===== config.mk =====
export PLATFORM = asap7
export DESIGN_NAME = time_core
export DESIGN_NICKNAME = d
export VERILOG_FILES = /design/src/rtl/time_core.sv
export SDC_FILE = /design/constraint.sdc
export NUM_CORES = 1
export LEC_CHECK = 0
export BUFFER_PORTS_ARGS = -buffer_cell BUFx3_ASAP7_75t_R
export CAP_MARGIN = 10
export CORE_UTILIZATION = 45
export CORNER = TC
export CTS_BUF_LIST = BUFx8_ASAP7_75t_R
export DETAILED_ROUTE_END_ITERATION = 6
export HOLD_SLACK_MARGIN = 12.0
export MAX_ROUTING_LAYER = M5
export PLACE_DENSITY_LB_ADDON = 0.25
export SLEW_MARGIN = 20
export SYNTH_ARGS = -nofsm -noshare
export SYNTH_HDL_FRONTEND = slang
export SYNTH_SLANG_ARGS = --single-unit

===== constraint.sdc =====
# times in ps, capacitances in fF
create_clock -name fs -period 390 [get_ports fs]
set_input_delay 19.5 -clock fs [delete_from_list [all_inputs] [get_ports fs]]
set_output_delay 19.5 -clock fs [all_outputs]
set_load 1 [all_outputs]

===== src/rtl/time_core.sv =====
// 1 Hz prescaler, debounced set key and 24-hour BCD time of day.
// Optional hour chime output enabled by defining TIME_CHIME_EN.
module time_core #(
    parameter int DIV = 50_000_000,
    parameter int DEB = 500_000
) (
    input  logic       fs,
    input  logic       rst_n,
    input  logic [1:0] mk,
    input  logic [1:0] k1,
    input  logic       key_inc,
    output logic [3:0] a,
    output logic [3:0] b,
    output logic [3:0] c,
    output logic [3:0] d,
    output logic [3:0] e,
    output logic [3:0] f,
    output logic       sec_tick
`ifdef TIME_CHIME_EN
    ,
    output logic       chime
`endif
);

    localparam int PW = $clog2(DIV);
    localparam int DW = (DEB > 1) ? $clog2(DEB) : 1;
    localparam logic [PW-1:0] PMAX = PW'(DIV - 1);
    localparam logic [DW-1:0] DMAX = DW'(DEB - 1);

    logic [PW-1:0] cnt;
    logic          adj;
    logic          adj_q;
    logic          leave;
    logic          tick;
    logic          s1;
    logic          s2;
    logic          lvl;
    logic          armed;
    logic          inc_p;
    logic          accept;
    logic [1:0]    sv;
    logic [DW-1:0] dcnt;
    logic [3:0]    na, nb, nc, nd, ne, nf;
    logic [8:0]    sc;
    logic [8:0]    mc;
    logic [7:0]    hc;
    logic          unused_k1;

    assign unused_k1 = k1[1];
    assign adj    = (mk == 2'b10);
    assign leave  = adj_q && !adj;
    assign tick   = !adj && (cnt == PMAX);
    assign accept = (s2 != lvl) && (dcnt == DMAX);

    // returns {carry, tens, units}
    function automatic logic [8:0] inc60(input logic [3:0] t, input logic [3:0] u);
        if (u != 4'd9) return {1'b0, t, u + 4'd1};
        if (t != 4'd5) return {1'b0, t + 4'd1, 4'd0};
        return {1'b1, 8'h00};
    endfunction

    function automatic logic [7:0] inc24(input logic [3:0] t, input logic [3:0] u);
        if (t == 4'd2 && u == 4'd3) return 8'h00;
        if (u == 4'd9) return {t + 4'd1, 4'd0};
        return {t, u + 4'd1};
    endfunction

    // armed only after a synchronized low: a key held through reset is ignored
    always_ff @(posedge fs or negedge rst_n) begin
        if (!rst_n) begin
            s1    <= 1'b0;
            s2    <= 1'b0;
            sv    <= 2'b00;
            lvl   <= 1'b0;
            armed <= 1'b0;
            inc_p <= 1'b0;
            dcnt  <= '0;
        end else begin
            s1    <= key_inc;
            s2    <= s1;
            sv    <= {sv[0], 1'b1};
            inc_p <= accept && s2 && armed;
            if (sv[1] && !s2) armed <= 1'b1;
            if (s2 == lvl) begin
                dcnt <= '0;
            end else if (accept) begin
                lvl  <= s2;
                dcnt <= '0;
            end else begin
                dcnt <= dcnt + 1'b1;
            end
        end
    end

    always_comb begin
        {nf, ne, nd, nc, nb, na} = {f, e, d, c, b, a};
        sc = inc60(b, a);
        mc = inc60(d, c);
        hc = inc24(f, e);
        if (leave) begin
            nb = 4'd0;
            na = 4'd0;
        end else if (tick) begin
            {nb, na} = sc[7:0];
            if (sc[8]) begin
                {nd, nc} = mc[7:0];
                if (mc[8]) {nf, ne} = hc;
            end
        end else if (adj && inc_p) begin
            if (k1[0]) {nf, ne} = hc;
            else       {nd, nc} = mc[7:0];
        end
    end

    always_ff @(posedge fs or negedge rst_n) begin
        if (!rst_n) begin
            cnt      <= '0;
            adj_q    <= 1'b0;
            sec_tick <= 1'b0;
            {f, e, d, c, b, a} <= '0;
        end else begin
            adj_q    <= adj;
            sec_tick <= tick;
            {f, e, d, c, b, a} <= {nf, ne, nd, nc, nb, na};
            if (adj || leave || tick) cnt <= '0;
            else                      cnt <= cnt + 1'b1;
        end
    end

`ifdef TIME_CHIME_EN
    logic win;
    assign win = ({nd, nc, nb} == {4'd5, 4'd9, 4'd5} && na >= 4'd5)
              || ({nd, nc, nb, na} == 16'h0000);

    always_ff @(posedge fs or negedge rst_n) begin
        if (!rst_n)    chime <= 1'b0;
        else if (adj)  chime <= 1'b0;
        else if (tick) chime <= win;
    end
`endif

endmodule


### Word-level counts from Yosys, hierarchy flattened

Index checks and enable logic that the tools add are counted.

* add/subtract/negate cells: 8
* equal/unequal tests: 15
* multiplexer cells: 46
* bitwise operators: 2
* reduce and logical (&&, ||, !) cells: 18

Operator list (number)
* two-way mux 4 bit: 22
* two-way mux 9 bit: 8
* two-way mux 19 bit: 2
* two-way mux 8 bit: 4
* adder 26 x 1 -> 26 bit (second input constant): 1
* equality test 26 bit (second input constant): 1
* two-way mux 26 bit: 1
* adder 4 x 1 -> 4 bit (second input constant): 6
* adder 19 x 1 -> 19 bit (second input constant): 1
* equality test 19 bit (second input constant): 1
* two-way mux 1 bit: 9
* equality test 4 x 2 -> 1 bit (second input constant): 2
* logical AND 1 bit: 8
* != test 4 x 3 -> 1 bit (second input constant): 2
* != test 4 bit (second input constant): 2
* != test 2 x 1 -> 1 bit (second input constant): 3
* nonzero test 2 bit: 3
* AND reduction 5 bit: 1
* equality test 4 bit (second input constant): 1
* AND reduction 4 bit: 1
* equality test 2 bit (second input constant): 1
* zero test 1 bit: 2
* logical OR 1 bit: 2
* inverter 1 bit: 2
* other kinds (3): 3

* bits in registers: 78
* input port bits: 7
* output and inout bits: 25
* logic and storage cells: 105

### Logic depth before layout (Yosys ltp)

Gate-level depths: netlist (run 1).

* depth after elaboration: 9
* mapped depth: 8
* gate-level depth less buffers: 6

### Worst setup path after synthesis (run 1)

OpenSTA, ideal clock, no wires.

* path type: register -> register
* start: register cnt[0]
* end: register e[1]
* setup time: 24.5 ps
* arrival time: 364.8 ps
* required time: 365.5 ps
* setup slack: 0.6 ps
* cell stages (with the launch flop): 9
* path buffers: 2
* period minus slack after synthesis: 389.4 ps
* cells stage by stage: DFFASRHQNx1 -> OR5x1 -> OR5x1 -> OR3x1 -> BUFx6f -> OA22x2 -> BUFx6f -> OR5x1 -> OAI21x1

* longest elaborated chain between the ends: 4
* elaborated cells on any way between the ends: 8
* those cells by class: eq/ne: 3; mux: 1; reduce/logical: 4

RTL lines
* from (decl): line 30 `logic [PW-1:0] cnt;`
* from (signal assigned): line 126 `else cnt <= cnt + 1'b1;`
* equality test 26 bit *: line 52 `assign tick = !adj && (cnt == PMAX);`
* logical AND 1 bit *: line 52
* != test 2 x 1 -> 1 bit (no line) or nonzero test 2 bit (tied branches)
* AND reduction 5 bit (no line)
* to (signal assigned): line 124 `{f, e, d, c, b, a} <= {nf, ne, nd, nc, nb, na};`
* to (decl): line 16 `output logic [3:0] e,`

Mark *: on every way between the ends. The rest lies on a longest branch, timed or not.
A chain may end at the register's enable or synchronous reset.

### Worst setup path in the final report (run 1)

* start: register cnt[22]
* end: register d[3]

* longest elaborated chain between the ends: 4
* elaborated cells on any way between the ends: 7
* those cells by class: eq/ne: 3; mux: 1; reduce/logical: 3

RTL lines
* equality test 26 bit *: line 52
* logical AND 1 bit *: line 52
* != test 2 x 1 -> 1 bit (no line) or nonzero test 2 bit (tied branches)
* AND reduction 4 bit (no line)
* to (signal assigned): line 124
* to (decl): line 15 `output logic [3:0] d,`

Marked as above.

==> results of run 1 <==
## cell usage after synthesis, drive strengths merged, types with 3 or more instances
cell | n | area, um2
NAND2 | 40 | 3.50
AND2 | 17 | 1.49
AOI21 | 6 | 0.700
INV | 44 | 1.92
NOR2 | 7 | 0.612
AO22 | 3 | 0.394
AND3 | 41 | 3.59
OR3 | 23 | 2.01
AND4 | 4 | 0.408
DFFASRHQN | 78 | 29.6
AND5 | 4 | 0.467
BUF | 9 | 0.802
OR5 | 18 | 2.10
OR4 | 22 | 2.25
AO21 | 6 | 0.525
OR2 | 14 | 1.22
XOR2 | 6 | 0.962
OA21 | 5 | 0.510
OAI21 | 10 | 1.17
XNOR2 | 13 | 2.11
## sequential cells by signal, indices dropped and copies added, names as in the netlist, 2 cells and up
| register | flops |
|---|---|
| cnt | 26 |
| e | 4 |
| b | 4 |
| dcnt | 19 |
| d | 4 |
| c | 4 |
| sv | 2 |
| a | 4 |
| f | 4 |
## cell type report
class | instances | area (um2) | share of cell area, %
tie cells | 79 | 3.46 | 4.87
inverters | 44 | 1.92 | 2.71
flip-flops and latches | 78 | 29.6 | 41.7
multi-input cells | 252 | 26.0 | 36.7
clock buffers | 11 | 1.92 | 2.71
clock inverters | 5 | 0.408 | 0.575
well taps | 82 | 2.39 | 3.37
repair buffers | 56 | 5.26 | 7.42
## cell families (layout without fill, tap and decap cells)
family | count (synthesis) | after routing
and+or+nand+nor | 192 | 192
xor gates and xnor gates | 19 | 19
AOI/OAI and AO/OA | 41 | 41
DFF | 78 | 78
buffers and inverters | 53 | 116
other | 1 | 79
## report_power, final
group	switching, mW	leakage, nW	internal, mW
Combinational	0.0230	37.6	0.0159
Sequential	0.00373	11.6	0.146
Clock	0.0877	3.09	0.101
## path summary, 6_finish.rpt
path                                        start           endpoint  slack, ps  cells after the start
min in group asynchronous                   rst_n   b[2]$_DFFE_PN0P_         27                      5
worst min-delay path                      key_inc       s1$_DFF_PN0_         16                      4
worst max-delay path            cnt[22]$_DFF_PN0_   d[3]$_DFFE_PN0P_         18                      6
worst min register to register    sv[0]$_DFF_PN0_    sv[1]$_DFF_PN0_         46                      1
worst max register to register  cnt[22]$_DFF_PN0_   d[3]$_DFFE_PN0P_         18                      6
max in group asynchronous                   rst_n  dcnt[8]$_DFF_PN0_        318                      5
## stage by stage
step / std cells / setup slack [ps]
5_1_grt: 607 / 8.76
3_5_place_dp: 578 / 24.7
4_1_cts: 601 / 18.1
2_1_floorplan: 462 / 0.646
6_report: 607 / 17.7
3_3_place_gp: 578 / 25.8
## routing by layer
| layer | track usage, % | up-vias | routed length [um] |
|---|---|---|---|
| M7 | - | - | 0 |
| M6 | - | 0 | 0 |
| M5 | 2.59 | 0 | 27 |
| M4 | 1.49 | 24 | 72 |
| M3 | 13.7 | 201 | 483 |
| M2 | 16.1 | 2236 | 388 |
| M1 | - | 1536 | - |
## tightest hold or removal path: cells and delay by family
kind,cells,cell delay (ps)
buffers and inverters,4,64
==> qor.yml, run 1 <==
status: "completed"
io_pins: 32
synthCells: 384
avgSynthCellArea_um2: 0.152
cp.required_ps: 426
ctsHoldBuffers: 7
h-tree-depth: 3
synth_warnings: 1
ant_nets: 0
post_cts_resized: 0
async_flop_share_pct: 100
die_w_um: 13.4
critPathMostFrequentCell: "OR5x1"
critPathMaxStageDelay_ps: 68
cts_root_buffer: "BUFx8"
ir_drop_mv: 1.72
drc: 0
setup_tns_ps: 0
grt_pass1_vias: 3782
fill_cells: 659
synth-seq-cells: 78
rsz0062_at_grt: "no"
p_per_area_mw_per_mm2: 5320
dieArea_um2: 179
die_height_um: 13.4
max-clock-path-buffers: 2
hold_violations: 0
place_congestion: 0.572
grt_usage_pct: 9.01
cts_sinks: 78
worstSetupPathType: "reg -> reg"
insertion_delay_ps: 53
port_buffers: 30
worstPathCellList: "OR4x1 > OR5x1 > OR3x1 > OA22x2 > OR5x1 > XNOR2x2"
synth-xor-area-share_pct: 5.27
relSlewSlack_pct: 74.4
hpwlAfterDp_um: 692
ys_types: 32
synth-simple-area-share_pct: 30.8
period_share_pct: 95.5
syn_to_final_growth_pct: 21.6
hold_class: "in -> reg"
final_nets: 527
seq_area_frac_synth_pct: 50.7
grt_max_degree: 79
cp_max_fo: 14
fin_area_um2: 70.9
clock_skew_ps: 3.12
cp_num_buf_inv: 0
synth-compound-area-share_pct: 8.52
setup.worst_path.start_class: "flop"
final_common_cell: "TIEHIx1"
coreArea_um2: 126
min_period_ps: 372
drt-total-wl_um: 971
cts_buffers: 9
synth_ff_type: "DFFASRHQNx1"
final_util_pct: 56.5
syn_area_um2: 58.3
clock.fmax_mhz: 2690
vias_per_cell: 6.58
layout_common_cells: "TIEHIx1 (79), DFFASRHQNx1 (78), INVx1 (45)"
cap_violations: 0
drive_above_1_share_pct: 24.8
synth_comb_area_leader: "simple AND/OR/NAND/NOR gates"
cts_setup_buffers: 0
antennaDiodeCount: 0
power_leakage_nw: 52.3
slowest_stage: "DFFASRHQNx1"
start_util_pct: 46.5
finalSetupViolations: 0
num_rows: 41
cts_tree: "done"
arrival_ps: 408
endpoint_kind: "flop"
holdWs_ps: 15.8
place_area_um2: 67.2
gr-total-overflow: 0
slew_viol_final: 0
crit_family: "simple AND/OR/NAND/NOR gates"
synthAdderAreaFrac_pct: 0
grt_first_pass_wirelength_mm: 1.66
drt_pass1_iterations: 3
drtIter0Drc: 83
clk_pin_slew_ps: 17
tightest_slew_ps: 81.9
avgRoutedWirePerCell_um: 1.60
power_uw: 377
vias: 3997
(Power assumes the default switching activity.)
==> run 2, diff against run 1 <==
--- a/config.mk
+++ b/config.mk
@@ -7,12 +7,13 @@
 export LEC_CHECK = 0
 export BUFFER_PORTS_ARGS = -buffer_cell BUFx3_ASAP7_75t_R
 export CAP_MARGIN = 10
+export CELL_PAD_IN_SITES_DETAIL_PLACEMENT = 1
+export CELL_PAD_IN_SITES_GLOBAL_PLACEMENT = 1
 export CORE_UTILIZATION = 45
 export CORNER = TC
 export CTS_BUF_LIST = BUFx8_ASAP7_75t_R
 export DETAILED_ROUTE_END_ITERATION = 6
 export HOLD_SLACK_MARGIN = 12.0
-export MAX_ROUTING_LAYER = M5
 export PLACE_DENSITY_LB_ADDON = 0.25
 export SLEW_MARGIN = 20
 export SYNTH_ARGS = -nofsm -noshare
==> run 2 against run 1 <==
Compared with the run above: via count is 0.25% higher; non-clock buffer count fell by 2; final cell count down 0.33%; largest power group unchanged; core utilization down 0.13 points; die area unchanged; flip-flop and latch count stayed put; sequential power hardly changed.
==> qor.yml, run 2 (synthesis gave the netlist of run 1 again) <==
setup_tns_ps: 0  # unchanged
critPathMaxStageDelay_ps: 71  # +3 ps
die_height_um: 13.4  # unchanged
fill_cells: 878  # +33%
hold_violations: 0  # unchanged
coreArea_um2: 126  # unchanged
setup.worst_path.start_class: "flop"
grt_max_degree: 79  # unchanged
max-clock-path-buffers: 2  # unchanged
dieArea_um2: 179  # unchanged
gr-total-overflow: 0  # unchanged
ir_drop_mv: 3.00  # +74%
power_leakage_nw: 51.8  # -0.78%
clk_pin_slew_ps: 16  # about the same
worstSetupPathType: "reg -> reg"
antennaDiodeCount: 0  # unchanged
period_share_pct: 96.2  # +0.74 points
hpwlAfterDp_um: 746  # +7.9%
place_congestion: 0.510  # -11%
arrival_ps: 411  # +3 ps
final_common_cell: "TIEHIx1"
final_util_pct: 56.4  # -0.13 points
clock.fmax_mhz: 2670  # -0.77%
cts_tree: "done"
stdcell_count: 605  # -0.33%
cts_sinks: 78  # unchanged
slew_viol_final: 0  # unchanged
final_nets: 525  # -0.38%
critPathMostFrequentCell: "OR5x1"
largestRegisters: "cnt: 26 flops, dcnt: 19 flops"
relSlewSlack_pct: 74.7  # +0.33 points
io_pins: 32  # unchanged
port_buffers: 30  # unchanged
worstPathCellList: "OR4x1 > OR5x1 > OR3x1 > OA22x2 > OR5x1 > XNOR2x2"
min_period_ps: 375  # +2.89 ps
seq_area_um2: 29.6  # unchanged
hold_class: "in -> reg"
worst_slack_ps: 14.8  # -2.89 ps
power_uw: 379  # +0.56%
insertion_delay_ps: 54  # about the same
drive_above_1_share_pct: 24.5  # -0.29 points
dpl_worst_slack_ps: 20.6  # -4.19 ps
holdWs_ps: 17.0  # +1.18 ps
place_area_um2: 67.0  # -0.26%
die_w_um: 13.4  # unchanged
cp.required_ps: 425  # about the same
ant_nets: 0  # unchanged
vias: 4007  # +0.25%
vias_per_cell: 6.62  # +0.58%
finalSetupViolations: 0  # unchanged
largest_reg_flops: 26  # unchanged
status: "completed"
grt_usage_pct: 7.50  # -1.5 points
endpoint_kind: "flop"
grt_pass1_vias: 3845  # +1.7%
fin_area_um2: 70.8  # -0.23%
syn_to_final_growth_pct: 21.3
cts_buffers: 9  # unchanged
drc: 0  # unchanged
h-tree-depth: 3  # unchanged
p_per_area_mw_per_mm2: 5360  # +0.78%
cts_root_buffer: "BUFx8"
clock_skew_ps: 3.31  # +0.197 ps
grt_first_pass_wirelength_mm: 1.77  # +6.7%
rsz0062_at_grt: "no"
cp_max_fo: 14  # unchanged
slowest_stage: "DFFASRHQNx1"
cap_violations: 0  # unchanged
multiInputGateArea_um2: 26.0  # unchanged
drt-total-wl_mm: 1.06  # +9.0%
tightest_slew_ps: 80.8  # -1.05 ps
avgRoutedWirePerCell_um: 1.75  # +9.3%
drt_pass1_iterations: 4  # +1
top_register: "cnt"
num_rows: 41  # unchanged
drtIter0Drc: 113  # +36%
dp_cells: 576  # -0.35%
start_util_pct: 46.5  # unchanged
layout_common_cells: "TIEHIx1 (79), DFFASRHQNx1 (78), INVx1 (45)"
## run 2: changes by cell type in the layout (fill, tap and decap cells not counted), sizes merged
cell and change:
INV -1, BUF -1
## run 2: final cells by class
type                    count  area share (%)
clock inverters             4           0.350
flip-flops and latches     78            41.8
inverters                  44            2.72
clock buffers              12            2.97
multi-input cells         252            36.7
repair buffers             54            7.19
tie cells                  79            4.88
well taps                  82            3.38
## run 2: critical path, delay by kind of cell (launching register included)
family / cells / cell delay, ps
xor+xnor: 1 / 30
compound gates: 1 / 47
simple gates: 4 / 206
flops: 1 / 71
## run 2: final timing paths
path                                   start                to  slack [ps]  depth (start not counted)
setup reg to reg           cnt[21]$_DFF_PN0_  d[3]$_DFFE_PN0P_          15                          6
hold reg to reg              sv[0]$_DFF_PN0_   sv[1]$_DFF_PN0_          47                          1
max in group asynchronous              rst_n  d[2]$_DFFE_PN0P_         321                          5
hold / removal                       key_inc      s1$_DFF_PN0_          17                          4
setup / recovery           cnt[21]$_DFF_PN0_  d[3]$_DFFE_PN0P_          15                          6
min in group asynchronous              rst_n  b[0]$_DFFE_PN0P_          27                          5
## run 2: where the power goes
| group | switching [mW] | total (mW) | internal [mW] |
|---|---|---|---|
| Sequential | 0.00394 | 0.150 | 0.146 |
| Combinational | 0.0232 | 0.0392 | 0.0159 |
| Clock | 0.0835 | 0.190 | 0.107 |
## run 2: repair_timing
action	in CTS	in global routing
resized for setup	0	0
setup endpoints to repair	0	0
hold buffers	7	4
setup buffers	0	0
hold endpoints to repair	4	51
## run 2: routing by layer
metal / vias to the layer above / GRT usage [%] / wire length (um) / share of wire [%]
M7: - / 0 / 0 / 0
M6: 0 / 0 / 0 / 0
M5: 0 / 2.68 / 27 / 2.6
M4: 20 / 1.72 / 48 / 4.5
M3: 119 / 14.8 / 531 / 50
M2: 2336 / 17.6 / 451 / 43
M1: 1532 / - / - / -
